===== src/rtl/sap_ctrl_pkg.sv =====
// Shared encodings for the 8-bit bus computer control sequencer:
// bus source codes, opcodes, ALU operations and sequencer states.
package sap_ctrl_pkg;

  // Bus source select codes driven onto the shared bus
  typedef enum logic [3:0] {
    SRC_PC   = 4'h0,
    SRC_ACC  = 4'h1,
    SRC_BREG = 4'h2,
    SRC_ALU  = 4'h3,
    SRC_MAR  = 4'h4,
    SRC_MEM  = 4'h5,
    SRC_IR   = 4'h6,
    SRC_NONE = 4'hF
  } src_sel_e;

  // Instruction opcodes (IR[7:4])
  typedef enum logic [3:0] {
    OP_LDA  = 4'h0,
    OP_ADD  = 4'h1,
    OP_SUB  = 4'h2,
    OP_STA  = 4'h3,
    OP_JMP  = 4'h4,
    OP_AND  = 4'h5,
    OP_OR   = 4'h6,
    OP_XOR  = 4'h7,
    OP_INC  = 4'h8,
    OP_DEC  = 4'h9,
    OP_NOT  = 4'hA,
    OP_NOPB = 4'hB,
    OP_NOPC = 4'hC,
    OP_NOPD = 4'hD,
    OP_OUT  = 4'hE,
    OP_HLT  = 4'hF
  } opcode_e;

  // ALU operation codes
  typedef enum logic [2:0] {
    ALU_ADD = 3'b000,
    ALU_SUB = 3'b001,
    ALU_DEC = 3'b010,
    ALU_INC = 3'b011,
    ALU_NOT = 3'b100,
    ALU_AND = 3'b101,
    ALU_OR  = 3'b110,
    ALU_XOR = 3'b111
  } alu_op_e;

  // Sequencer states; the encoding doubles as the TSTATE debug output
  typedef enum logic [2:0] {
    ST_IDLE = 3'd0,
    ST_T1   = 3'd1,
    ST_T2   = 3'd2,
    ST_T3   = 3'd3,
    ST_T4   = 3'd4,
    ST_T5   = 3'd5,
    ST_T6   = 3'd6,
    ST_HALT = 3'd7
  } seq_state_e;

  // ALU operation implied by an opcode; non-ALU opcodes give ADD (000)
  function automatic alu_op_e alu_op_of(input opcode_e op);
    alu_op_e res;
    res = ALU_ADD;
    case (op)
      OP_SUB:  res = ALU_SUB;
      OP_DEC:  res = ALU_DEC;
      OP_INC:  res = ALU_INC;
      OP_NOT:  res = ALU_NOT;
      OP_AND:  res = ALU_AND;
      OP_OR:   res = ALU_OR;
      OP_XOR:  res = ALU_XOR;
      default: res = ALU_ADD;
    endcase
    return res;
  endfunction

  // Opcodes whose T4 cycle is an EEPROM access
  function automatic logic is_mem_op(input opcode_e op);
    logic res;
    res = 1'b0;
    case (op)
      OP_LDA, OP_ADD, OP_SUB, OP_STA, OP_AND, OP_OR, OP_XOR: res = 1'b1;
      default: res = 1'b0;
    endcase
    return res;
  endfunction

endpackage


===== src/rtl/mem_wait_timer.sv =====
// Counts cycles spent waiting on the EEPROM handshake and flags the
// edge at which the wait reaches MEM_TMO cycles.
module mem_wait_timer #(
  parameter int unsigned      TMO_W   = 20,
  parameter logic [TMO_W-1:0] MEM_TMO = TMO_W'(20'hFFFFF)
) (
  input  logic i_clk,
  input  logic i_rst,
  input  logic i_clear,
  input  logic i_cnt_en,
  output logic o_expired
);

  localparam logic [TMO_W-1:0] LAST_CNT = MEM_TMO - TMO_W'(1);

  logic [TMO_W-1:0] r_count;

  // Wait-cycle counter: clear has priority and the count never passes MEM_TMO
  always_ff @(posedge i_clk or posedge i_rst) begin
    if (i_rst) begin
      r_count <= '0;
    end else if (i_clear) begin
      r_count <= '0;
    end else if (i_cnt_en && (r_count != MEM_TMO)) begin
      r_count <= r_count + TMO_W'(1);
    end
  end

  // High in the wait cycle whose closing edge brings the count to MEM_TMO
  assign o_expired = i_cnt_en && (r_count == LAST_CNT);

endmodule


===== src/rtl/instr_sequencer.sv =====
// Fetch/decode/execute controller for the 8-bit bus computer.
// Each cycle selects one bus source and pulses destination write strobes;
// EEPROM accesses handshake via MEM_REQ/MEM_DONE with a timeout that
// halts the machine and raises a sticky error.
module instr_sequencer
  import sap_ctrl_pkg::*;
#(
  parameter int unsigned      TMO_W   = 20,
  parameter logic [TMO_W-1:0] MEM_TMO = TMO_W'(20'hFFFFF)
) (
  input  logic       i_clk,
  input  logic       i_rst,
  input  logic       i_run,
  input  logic [7:0] i_bus_in,
  input  logic       i_mem_done,
  output logic [3:0] o_src_sel,
  output logic       o_we_pc,
  output logic       o_we_acc,
  output logic       o_we_breg,
  output logic       o_we_mar,
  output logic       o_we_ir,
  output logic       o_we_or,
  output logic       o_pc_inc,
  output logic [2:0] o_alu_op,
  output logic       o_mem_req,
  output logic       o_mem_wr,
  output logic       o_halted,
  output logic       o_err,
  output logic [2:0] o_tstate
);

  seq_state_e r_state;
  seq_state_e w_state_next;
  logic [7:0] r_ir;
  logic       r_err;

  opcode_e    w_op;
  src_sel_e   w_src;
  logic       w_we_pc;
  logic       w_we_acc;
  logic       w_we_breg;
  logic       w_we_mar;
  logic       w_we_ir;
  logic       w_we_or;
  logic       w_pc_inc;
  logic       w_ir_load;
  logic       w_err_set;
  logic       w_mem_cycle;
  logic       w_tmr_clear;
  logic       w_tmr_cnt_en;
  logic       w_tmr_expired;

  assign w_op = opcode_e'(r_ir[7:4]);

  // Memory request is a pure function of state and latched opcode, so an
  // async reset drops it immediately; it falls the cycle after DONE
  // because DONE always moves the state out of T2/T4.
  assign w_mem_cycle = (r_state == ST_T2) ||
                       ((r_state == ST_T4) && is_mem_op(w_op));

  // Timer restarts whenever a fresh T2/T4 visit begins and counts only
  // cycles still waiting for DONE.
  assign w_tmr_clear  = (w_state_next != r_state) &&
                        ((w_state_next == ST_T2) || (w_state_next == ST_T4));
  assign w_tmr_cnt_en = w_mem_cycle && !i_mem_done;

  mem_wait_timer #(
    .TMO_W   (TMO_W),
    .MEM_TMO (MEM_TMO)
  ) u_mem_wait_timer (
    .i_clk     (i_clk),
    .i_rst     (i_rst),
    .i_clear   (w_tmr_clear),
    .i_cnt_en  (w_tmr_cnt_en),
    .o_expired (w_tmr_expired)
  );

  // State, instruction register and sticky error flag
  always_ff @(posedge i_clk or posedge i_rst) begin
    if (i_rst) begin
      r_state <= ST_IDLE;
      r_ir    <= 8'h00;
      r_err   <= 1'b0;
    end else begin
      r_state <= w_state_next;
      if (w_ir_load) begin
        r_ir <= i_bus_in;
      end
      if (w_err_set) begin
        r_err <= 1'b1;
      end
    end
  end

  // Next-state and per-cycle bus source / strobe decode
  always_comb begin
    w_state_next = r_state;
    w_src        = SRC_NONE;
    w_we_pc      = 1'b0;
    w_we_acc     = 1'b0;
    w_we_breg    = 1'b0;
    w_we_mar     = 1'b0;
    w_we_ir      = 1'b0;
    w_we_or      = 1'b0;
    w_pc_inc     = 1'b0;
    w_ir_load    = 1'b0;
    w_err_set    = 1'b0;

    case (r_state)
      ST_IDLE: begin
        if (i_run) begin
          w_state_next = ST_T1;
        end
      end

      ST_T1: begin
        w_src        = SRC_PC;
        w_we_mar     = 1'b1;
        w_state_next = ST_T2;
      end

      ST_T2: begin
        if (i_mem_done) begin
          w_src        = SRC_MEM;
          w_we_ir      = 1'b1;
          w_pc_inc     = 1'b1;
          w_ir_load    = 1'b1;
          w_state_next = ST_T3;
        end else if (w_tmr_expired) begin
          w_err_set    = 1'b1;
          w_state_next = ST_HALT;
        end
      end

      ST_T3: begin
        case (w_op)
          OP_LDA, OP_ADD, OP_SUB, OP_STA, OP_AND, OP_OR, OP_XOR: begin
            w_src        = SRC_IR;
            w_we_mar     = 1'b1;
            w_state_next = ST_T4;
          end
          OP_JMP: begin
            w_src        = SRC_IR;
            w_we_pc      = 1'b1;
            w_state_next = ST_T1;
          end
          OP_OUT: begin
            w_src        = SRC_ACC;
            w_we_or      = 1'b1;
            w_state_next = ST_T1;
          end
          OP_HLT: begin
            w_state_next = ST_HALT;
          end
          // Unary ops give the ALU a cycle to register its result
          OP_INC, OP_DEC, OP_NOT: begin
            w_state_next = ST_T4;
          end
          default: begin
            w_state_next = ST_T1;
          end
        endcase
      end

      ST_T4: begin
        if (is_mem_op(w_op)) begin
          // STA keeps the accumulator on the bus for the whole write
          if (w_op == OP_STA) begin
            w_src = SRC_ACC;
          end
          if (i_mem_done) begin
            if (w_op == OP_LDA) begin
              w_src        = SRC_MEM;
              w_we_acc     = 1'b1;
              w_state_next = ST_T1;
            end else if (w_op == OP_STA) begin
              w_state_next = ST_T1;
            end else begin
              w_src        = SRC_MEM;
              w_we_breg    = 1'b1;
              w_state_next = ST_T5;
            end
          end else if (w_tmr_expired) begin
            w_err_set    = 1'b1;
            w_state_next = ST_HALT;
          end
        end else if ((w_op == OP_INC) || (w_op == OP_DEC) || (w_op == OP_NOT)) begin
          w_src        = SRC_ALU;
          w_we_acc     = 1'b1;
          w_state_next = ST_T1;
        end else begin
          w_state_next = ST_T1;
        end
      end

      ST_T5: begin
        w_state_next = ST_T6;
      end

      ST_T6: begin
        w_src        = SRC_ALU;
        w_we_acc     = 1'b1;
        w_state_next = ST_T1;
      end

      ST_HALT: begin
        w_state_next = ST_HALT;
      end

      default: begin
        w_state_next = ST_IDLE;
      end
    endcase

    // Instructions always finish; RUN is only sampled at the next fetch
    if ((w_state_next == ST_T1) && !i_run) begin
      w_state_next = ST_IDLE;
    end
  end

  assign o_src_sel = w_src;
  assign o_we_pc   = w_we_pc;
  assign o_we_acc  = w_we_acc;
  assign o_we_breg = w_we_breg;
  assign o_we_mar  = w_we_mar;
  assign o_we_ir   = w_we_ir;
  assign o_we_or   = w_we_or;
  assign o_pc_inc  = w_pc_inc;
  assign o_alu_op  = alu_op_of(w_op);
  assign o_mem_req = w_mem_cycle;
  assign o_mem_wr  = (r_state == ST_T4) && (w_op == OP_STA);
  assign o_halted  = (r_state == ST_HALT);
  assign o_err     = r_err;
  assign o_tstate  = r_state;

endmodule


===== config.mk =====
export PLATFORM = ihp-sg13g2
export DESIGN_NAME = instr_sequencer
export DESIGN_NICKNAME = d
export VERILOG_FILES = /design/src/rtl/sap_ctrl_pkg.sv /design/src/rtl/mem_wait_timer.sv /design/src/rtl/instr_sequencer.sv
export SDC_FILE = /design/constraint.sdc
export NUM_CORES = 1
export LEC_CHECK = 0
export BUFFER_PORTS_ARGS = -buffer_cell sg13g2_buf_4
export CELL_PAD_IN_SITES_DETAIL_PLACEMENT = 0
export CELL_PAD_IN_SITES_GLOBAL_PLACEMENT = 1
export CORE_ASPECT_RATIO = 0.7
export CORE_MARGIN = 24
export CORE_UTILIZATION = 48
export DETAILED_ROUTE_END_ITERATION = 10
export PLACE_DENSITY_LB_ADDON = 0.05
export REMOVE_ABC_BUFFERS = 1
export SYNTH_ARGS = -nofsm -noshare
export SYNTH_HDL_FRONTEND = slang
export SYNTH_SLANG_ARGS = --single-unit

===== constraint.sdc =====
create_clock -name i_clk -period 4.3 [get_ports i_clk]
set_input_delay 0.215 -clock i_clk [delete_from_list [all_inputs] [get_ports i_clk]]
set_output_delay 0.215 -clock i_clk [all_outputs]
set_load 0.02 [all_outputs]

==> results.py, run 1 <==
metrics = {
    "cts": {
        "cts_hold_buf": 0,
        "clk_latency_ps": 190,
        "cts.sinks": 28,
        "cts_setup_buffers": 0,
        "cts_made_buffers": 5,
        "ctsResizeCount": 0,
        "clockBufferDepth": 2,
        "cts_tree": "done",
        "path_clk_slew_ps": 50,
        "root_buffer": "buf_4",
        "h-tree-depth": 2,
    },
    "final_layout": {
        "drive_gt1_share_pct": 17.7,
        "utilization_pct": 59.2,
        "nNetsFinal": 268,
        "fill_cells": 342,
        "n_antenna_cell": 0,
        "mostFrequentLayoutCells": "buf_4, nor2_1, dfrbpq_1",
        "area.growth.synth_to_final_pct": 14.1,
        "final_common_cell": "buf_4",
    },
    "sta": {
        "period_share_pct": 46.9,
        "final_max_slew_viol_count": 0,
        "hold_viol": 0,
        "tns_ps": 0,
        "max_freq_ghz": 0.495,
        "post-route-worst-setup-slack_ps": 2280,
        "rsz0062_at_grt": "no",
        "slew_headroom_pct": 82.0,
        "setup_viol_count_final": 0,
        "finClkSkew_ps": 3.29,
        "drv_fanout": 0,
        "fin_crit_ps": 2020,
        "worstMarginPinSlew_ps": 452,
    },
    "floorplan": {
        "taps": 0,
        "initial_utilization_pct": 51.9,
        "die_w_um": 147,
        "die_height_um": 117,
        "core.rowCount": 17,
        "io_pins": 33,
        "dieArea_mm2": 0.0173,
        "core_mm2": 0.00635,
    },
    "worst_hold_path": {
        "hold_end": "r_ir[4]",
        "min_path_type": "input pin to flip-flop",
        "min_from": "i_bus_in[4]",
        "hold_depth": 2,
    },
    "status": {
        "outcome": "completed",
    },
    "global_route": {
        "grt_pass1_vias": 1617,
        "grt_max_degree": 9,
        "antenna_found_initial": 0,
        "grt_pass1_wl_mm": 9.57,
        "grt_usage_pct": 4.82,
        "grt-ovfl-total": 0,
    },
    "power_and_ir_drop": {
        "fin_total_pwr_mw": 0.986,
        "p_leak_nw": 181,
        "vdd_drop_max_v": 0.00224,
        "pwr_density_cell_mw_per_mm2": 262,
    },
    "setup_path": {
        "crit_arrival_ps": 2090,
        "rr_endpoint": "u_mem_wait_timer.r_count[14]",
        "rrSetupSlack_ps": 2280,
        "start_kind": "flip-flop",
        "required_ps": 4370,
        "worstPathCellList": "inv_1 > buf_1 > and3_1 > a21oi_2 > inv_1 > nand3_1 > a22oi_1 > mux2_2 > buf_1 > nor2_1",
        "crit_slowest_cell": "mux2_2",
        "crit_fanout": 8,
        "slowest_delay_ps": 260,
        "criticalPathCategory": "flip-flop to flip-flop",
        "r2r-start": "o_tstate[1]",
        "worstSetupEndpointType": "flip-flop",
        "r2r_cells": 10,
        "startpoint": "o_tstate[1]",
    },
    "yosys": {
        "yosysUniqueCellTypes": 33,
        "syn_avg_cell_area_um2": 15.3,
        "ys_ff_latch": 28,
        "netlist_area_mm2": 0.00330,
        "syn_inst": 215,
        "yosysSeqAreaShare_pct": 41.6,
        "yosys_warnings": 1,
    },
    "drt": {
        "via_per_inst": 6.19,
        "drt_iter0_drc": 98,
        "final_antenna_net_count": 0,
        "drt-total-wl_mm": 5.94,
        "wire_per_inst_um": 23.4,
        "drc_errors": 0,
        "vias": 1573,
        "drt_pass1_iterations": 4,
    },
    "placement": {
        "port_buffers": 28,
        "dp_hpwl_mm": 4.83,
        "dp_slack_ps": 2310,
        "place_congestion": 0.521,
    },
    "run": {
        "max_cap_viol_count": 0,
    },
}
==> per-layer routing <==
metal	GRT usage [%]	vias to the layer above	wire length (µm)	share of wire [%]
Metal3	8.46	20	2880	49
Metal1	-	842	-	-
Metal5	0	-	0	0
Metal4	0	0	69	1.2
Metal2	11.1	711	2990	50
==> area by class of cell <==
class	count	area, µm²	share of cell area, %
Clock buffer	5	72.6	1.93
Inverter	8	45.4	1.21
Multi-Input combinational cell	168	1740	46.3
Sequential cell	28	1370	36.5
Timing Repair Buffer	45	530	14.1
==> per-stage QoR <==
stage,cells,hold slack [ps],instance area [µm²]
CTS,254,202,3760
global route,254,193,3760
floorplan,204,262,3160
detailed placement,249,273,3690
finish,254,210,3760
global placement,249,275,3690
==> where the power goes <==
part,internal [mW],switching [mW],total (mW)
logic,0.188,0.265,0.453
clock network,0.0430,0.0503,0.0934
registers,0.407,0.0325,0.439
==> sequential cells by signal, indices dropped and copies added, names as in the netlist <==
name                      flops
o_err                         1
o_tstate                      3
r_ir                          4
u_mem_wait_timer.r_count     20
==> cell families after synthesis <==
family                 share of synthesized area, %
buffers and inverters                          5.50
multiplexers                                   2.81
flip-flops                                     41.6
AO/OA/AOI/OAI                                  10.6
XOR/XNOR                                       8.81
AND/OR/NAND/NOR                                30.7
==> worst max path at each step <==
stage                              endpoint  slack [ps]  cells after the start
3_5_place_dp    u_mem_wait_timer.r_count[3]        2310                     10
3_3_place_gp    u_mem_wait_timer.r_count[5]        2350                     10
2_1_floorplan   u_mem_wait_timer.r_count[0]        2600                      8
5_1_grt        u_mem_wait_timer.r_count[18]        2100                     10
4_1_cts         u_mem_wait_timer.r_count[4]        2280                     10
6_report       u_mem_wait_timer.r_count[14]        2280                     10
==> Yosys cell counts <==
| cell | n | area share, % |
|---|---|---|
| dfrbpq_1 | 28 | 42 |
| buf_4 | 3 | 1.3 |
| nor2b_2 | 1 | 0.39 |
| or4_1 | 1 | 0.44 |
| nor3_1 | 8 | 2.2 |
| inv_1 | 7 | 1.2 |
| nor4_2 | 4 | 2.6 |
| buf_1 | 5 | 1.1 |
| nand3_1 | 17 | 4.7 |
| nor2b_1 | 3 | 0.83 |
| o21ai_1 | 14 | 3.9 |
| xor2_1 | 14 | 6.2 |
| inv_2 | 1 | 0.22 |
| nor2_1 | 31 | 6.8 |
| and4_1 | 2 | 0.88 |
| mux2_2 | 1 | 0.61 |
| and3_1 | 7 | 2.7 |
| nand2b_1 | 5 | 1.4 |
| nor2_2 | 3 | 0.99 |
| a21oi_2 | 1 | 0.44 |
| nand2_1 | 15 | 3.3 |
| xnor2_1 | 6 | 2.6 |
| nor4_1 | 1 | 0.33 |
| a22oi_1 | 4 | 1.3 |
| buf_2 | 1 | 0.28 |
| mux2_1 | 4 | 2.2 |
| nand4_1 | 3 | 0.99 |
| and4_2 | 1 | 0.50 |
| a221oi_1 | 2 | 0.88 |
| buf_8 | 2 | 1.4 |
| a21oi_1 | 12 | 3.3 |
| and2_1 | 6 | 1.7 |
| a21o_1 | 2 | 0.77 |
==> critical path, delay by kind of cell, from the launching register on <==
kind | cells | cell delay [ps]
buffers and inverters | 4 | 600
multiplexers | 1 | 260
AND/OR/NAND/NOR | 3 | 460
AO/OA/AOI/OAI | 2 | 320
flip-flops | 1 | 250
Note: power is estimated with default switching activity, not from simulation.
==> inputs of run 2 (changes only) <==
ABC_AREA = 1   (was not set)
CORE_UTILIZATION = 44   (was 48)
clock period = 1.9 ns   (was 4.3 ns; I/O delays follow)
==> results.py, run 2 <==
metrics = {
    "setup_path": {
        "criticalPathCategory": "flip-flop to flip-flop",
        "crit_buf_inv": 3,
        "required_ps": 1980,
        "crit_arrival_ps": 1670,
        "crit_path_frequent_cell": "nor3_1",
        "worstPathCellList": "inv_2 > nor2_1 > nand2_2 > inv_1 > nor3_1 > nor3_1 > nand2_1 > nor3_2 > buf_1 > nor2_2",
        "crit_slowest_cell": "dfrbpq_1",
        "crit_fanout": 7,
        "worstSetupEndpointType": "flip-flop",
        "start_kind": "flip-flop",
        "slowest_delay_ps": 260,
        "cp_num_cells": 10,
        "r2r_cells": 10,
        "path_delay_family": "simple AND/OR/NAND/NOR gates",
    },
    "yosys": {
        "synth.most_common_cell": "nand2_1",
        "ys.flop_type": "dfrbpq_1",
        "synth_top_cell_by_area": "dfrbpq_1",
        "synth_top_area_share_pct": 40.2,
        "synthTopCellsByCount": "nand2_1, dfrbpq_1, inv_1, nor2_2, nor2_1",
        "yosysUniqueCellTypes": 26,
        "syn_inst": 248,
        "ys_ff_latch": 28,
        "syn_avg_cell_area_um2": 13.8,
        "ys_top_cells_by_area": "dfrbpq_1, nand2_1, nor2_2, nor2_1, nand3_1",
        "yosys_warnings": 1,
        "yosysSeqAreaShare_pct": 40.2,
        "netlist_area_mm2": 0.00341,
    },
    "drt": {
        "drt_iter0_drc": 68,
        "drc_errors": 0,
        "via_per_inst": 5.62,
        "wire_per_inst_um": 20.7,
        "drt-total-wl_mm": 5.97,
        "final_antenna_net_count": 0,
        "drt_pass1_iterations": 4,
        "vias": 1623,
    },
    "floorplan": {
        "core_mm2": 0.00715,
        "taps": 0,
        "die_height_um": 122,
        "initial_utilization_pct": 47.7,
        "io_pins": 33,
        "die_w_um": 153,
        "core.rowCount": 18,
        "dieArea_mm2": 0.0187,
    },
    "power_and_ir_drop": {
        "p_leak_nw": 219,
        "vdd_drop_max_v": 0.00328,
        "pwr_density_cell_mw_per_mm2": 264,
    },
    "final_layout": {
        "final_common_cell": "nand2_1",
        "fill_cells": 413,
        "multi_input_area_mm2": 0.00181,
        "area.growth.synth_to_final_pct": 15.3,
        "largest_reg_flops": 20,
        "top_register": "u_mem_wait_timer.r_count",
        "n_antenna_cell": 0,
        "nNetsFinal": 303,
        "final-seq-area_mm2": 0.00137,
        "drive_gt1_share_pct": 30.4,
        "mostFrequentLayoutCells": "nand2_1, buf_4, dfrbpq_1",
    },
    "global_route": {
        "grt_usage_pct": 4.72,
        "grt_max_degree": 9,
        "grt_pass1_vias": 1829,
        "grt_pass1_wl_mm": 10.3,
        "antenna_found_initial": 0,
        "grt-ovfl-total": 0,
    },
    "cts": {
        "ctsResizeCount": 0,
        "h-tree-depth": 2,
        "cts_hold_buf": 0,
        "clockBufferDepth": 2,
        "root_buffer": "buf_4",
        "cts_setup_buffers": 0,
        "clk_latency_ps": 190,
        "path_clk_slew_ps": 50,
        "cts_made_buffers": 5,
        "cts_tree": "done",
        "cts.sinks": 28,
    },
    "sta": {
        "holdWs_ps": 63.1,
        "slew_headroom_pct": 91.0,
        "period_share_pct": 83.7,
        "worstMarginPinSlew_ps": 226,
        "post-route-worst-setup-slack_ps": 309,
        "hold_viol": 0,
        "setup_viol_count_final": 0,
        "rsz0062_at_grt": "no",
        "max_freq_ghz": 0.629,
        "fin_crit_ps": 1590,
        "final_max_slew_viol_count": 0,
        "drv_fanout": 0,
        "tns_ps": 0,
        "finClkSkew_ps": 4.19,
    },
    "worst_hold_path": {
        "hold_depth": 3,
        "min_path_type": "input pin to flip-flop",
    },
    "placement": {
        "dp_hpwl_mm": 4.91,
        "port_buffers": 28,
        "place_congestion": 0.491,
        "dp_slack_ps": 309,
    },
    "status": {
        "outcome": "completed",
    },
    "run": {
        "max_cap_viol_count": 0,
    },
}
[run 2: power by group]
part / internal [mW] / switching, mW / total [mW]
clock network: 0.0973 / 0.115 / 0.213
logic: 0.0204 / 0.0288 / 0.0492
registers: 0.771 / 0.00546 / 0.777
[run 2: path summary, 6_finish.rpt]
path,to,start,slack (ps)
hold / removal,r_ir[4],i_bus_in[4],60
setup reg to reg,u_mem_wait_timer.r_count[8],r_ir[7],310
setup / recovery,u_mem_wait_timer.r_count[8],r_ir[7],310
max in group asynchronous,u_mem_wait_timer.r_count[16],i_rst,1290
hold reg to reg,o_err,o_err,290
min in group asynchronous,u_mem_wait_timer.r_count[0],i_rst,230
[run 2: final cells by class]
cell class	count	area share, %
Clock buffer	5	1.84
Timing Repair Buffer	39	12.8
Multi-Input combinational cell	188	46.1
Inverter	29	4.38
Sequential cell	28	34.9
[run 2: layer usage]
| metal | up-vias | global-route usage, % | routed length (µm) |
|---|---|---|---|
| Metal1 | 891 | - | - |
| Metal2 | 720 | 9.73 | 2690 |
| Metal3 | 10 | 9.18 | 3270 |
| Metal4 | 2 | 0 | 11 |
| Metal5 | - | 0 | 7 |
[run 2: per-stage QoR]
stage / power (mW) / utilization, % / instance area, µm² / std cells
4_1_cts: 1.05 / 55.0 / 3940 / 289
3_3_place_gp: 0.837 / 54.0 / 3860 / 284
6_report: 1.04 / 55.0 / 3940 / 289
3_5_place_dp: 0.837 / 54.0 / 3860 / 284
2_1_floorplan: 0.811 / - / 3360 / 245
5_1_grt: 1.07 / 55.0 / 3940 / 289
[run 2: cells by family (layout without fill, tap and decap cells)]
logic type	count (synthesis)	after routing	share of synthesized area (%)
flip-flops	28	28	40.2
buffers and inverters	32	73	6.65
multiplexers	1	1	0.532
AO/OA/AOI/OAI	24	24	6.80
XOR/XNOR	15	15	6.38
AND/OR/NAND/NOR	148	148	39.4
[run 2: worst register-to-register path: stages, from the launching register on]
cell and delay, ps:
dfrbpq_1 260, inv_2 90, nor2_1 160, nand2_2 110, inv_1 80, nor3_1 50
nor3_1 130, nand2_1 100, nor3_2 190, buf_1 250, nor2_2 60
==> inputs of run 3 (changes only) <==
clock period = 1.6 ns   (was 1.9 ns; I/O delays follow)
==> results.py, run 3 (same netlist as run 2, synthesis figures left out) <==
metrics = {
    "sta": {
        "max_freq_ghz": 0.695,
        "hold_viol": 0,
        "finClkSkew_ps": 6.45,
        "drv_fanout": 0,
        "worstMarginPinSlew_ps": 233,
        "final_max_slew_viol_count": 0,
        "slew_headroom_pct": 90.7,
        "holdWs_ps": 47.8,
        "setup_viol_count_final": 0,
        "rsz0062_at_grt": "no",
        "period_share_pct": 89.9,
        "fin_crit_ps": 1440,
    },
    "drt": {
        "wl_metal3_mm": 3.31,
        "drt_pass1_iterations": 4,
        "via_per_inst": 5.35,
        "final_antenna_net_count": 0,
        "routed-wl-metal4_um": 2,
        "wl_metal2_mm": 2.69,
        "drc_errors": 0,
        "drt-total-wl_mm": 6.00,
        "vias": 1574,
        "drt_iter0_drc": 65,
        "wire_per_inst_um": 20.4,
    },
    "placement": {
        "placed_area_mm2": 0.00392,
        "place_congestion": 0.492,
        "port_buffers": 28,
        "dp_hpwl_mm": 4.87,
    },
    "global_route": {
        "grt-ovfl-total": 0,
        "grt_usage_pct": 4.70,
        "grt_pass1_wl_mm": 10.1,
        "antenna_found_initial": 0,
        "grt_max_degree": 9,
        "grt_pass1_vias": 1817,
    },
    "setup_path": {
        "rrSetupSlack_ps": 160,
        "criticalPathCategory": "flip-flop to flip-flop",
        "start_kind": "flip-flop",
        "r2r_cells": 12,
        "r2r-start": "r_ir[4]",
        "worstPathCellList": "nand2_1 > inv_1 > a21oi_2 > nand2_1 > nand2_1 > nor2_1 > nand2_2 > xnor2_1 > nor3_2 > buf_8 > buf_8 > nor2_2",
        "required_ps": 1680,
        "slowest_delay_ps": 240,
        "crit_path_frequent_cell": "nand2_1",
        "crit_arrival_ps": 1520,
        "rr_endpoint": "u_mem_wait_timer.r_count[3]",
        "crit_fanout": 8,
        "crit_slowest_cell": "dfrbpq_1",
        "worstSetupEndpointType": "flip-flop",
    },
    "power_and_ir_drop": {
        "p_leak_nw": 210,
        "vdd_drop_max_v": 0.00336,
        "pwr_density_cell_mw_per_mm2": 307,
    },
    "cts": {
        "cts.sinks": 28,
        "clk_latency_ps": 190,
        "cts_made_buffers": 5,
        "cts_hold_buf": 0,
        "clockBufferDepth": 2,
        "cts_tree": "done",
        "root_buffer": "buf_4",
        "path_clk_slew_ps": 40,
        "h-tree-depth": 2,
    },
    "worst_hold_path": {
        "min_from": "i_bus_in[5]",
        "min_path_type": "input pin to flip-flop",
        "hold_end": "r_ir[5]",
        "hold_depth": 3,
    },
    "floorplan": {
        "core_mm2": 0.00715,
        "die_height_um": 122,
        "dieArea_mm2": 0.0187,
        "die_w_um": 153,
        "io_pins": 33,
        "initial_utilization_pct": 47.7,
        "core.rowCount": 18,
        "taps": 0,
    },
    "final_layout": {
        "drive_gt1_share_pct": 31.6,
        "fin_area_mm2": 0.00402,
        "largest_reg_flops": 20,
        "nNetsFinal": 308,
        "mostFrequentLayoutCells": "nand2_1, buf_4, dfrbpq_1",
        "n_antenna_cell": 0,
        "final_common_cell": "nand2_1",
        "top_register": "u_mem_wait_timer.r_count",
        "utilization_pct": 56.2,
        "area.growth.synth_to_final_pct": 17.8,
    },
    "run": {
        "max_cap_viol_count": 0,
    },
    "status": {
        "outcome": "completed",
    },
}
[run 3: final cells by class]
class / instances / area (µm²)
multi-input combinational: 188 / 1810
fill: 440 / 3130
clock buffer: 5 / 72.6
sequential: 28 / 1370
inverter: 29 / 172
timing repair buffer: 44 / 588
[run 3: critical path: cells and delay by family, from the launching register on]
family / cells / cell delay (ps)
flops: 1 / 240
compound gates: 1 / 90
xor+xnor: 1 / 110
buf+inv: 3 / 280
simple gates: 7 / 590
[run 3: layer usage]
layer / GRT usage, % / share of wire (%)
Metal5: 0 / 0
Metal4: 0 / 0.033
Metal3: 9.25 / 55
Metal2: 9.53 / 45
[run 3: report_power, final]
| part | internal (mW) | total [mW] | switching, mW |
|---|---|---|---|
| sequential | 0.916 | 0.922 | 0.00649 |
| combinational | 0.0240 | 0.0585 | 0.0344 |
| clock | 0.116 | 0.254 | 0.139 |
[run 3: worst max path at each step]
stage / endpoint / start / slack, ps / cells after the start
floorplan: u_mem_wait_timer.r_count[14] / o_tstate[1] / -80 / 8
global placement: u_mem_wait_timer.r_count[8] / o_tstate[1] / 140 / 12
detailed placement: u_mem_wait_timer.r_count[11] / o_tstate[1] / 170 / 12
CTS: u_mem_wait_timer.r_count[3] / o_tstate[1] / 140 / 12
global route: u_mem_wait_timer.r_count[3] / r_ir[4] / 30 / 13
finish: u_mem_wait_timer.r_count[3] / r_ir[4] / 160 / 12
[run 3: per-stage QoR]
step                      instances  setup WS (ps)  TNS, ps  power (mW)
after global placement          287            141        0       0.994
after CTS                       292            142        0        1.25
after global routing            294           31.0        0        1.28
after floorplan                 245          -76.2    -1490       0.963
after detailed placement        287            169        0       0.994
final                           294            161        0        1.24
[run 3: repair_timing]
| action | 4_1_cts | 5_1_grt |
|---|---|---|
| setup buffers | 0 | 2 |
| endpoints found under the setup margin | 0 | 1 |
| resized for setup | 0 | 1 |
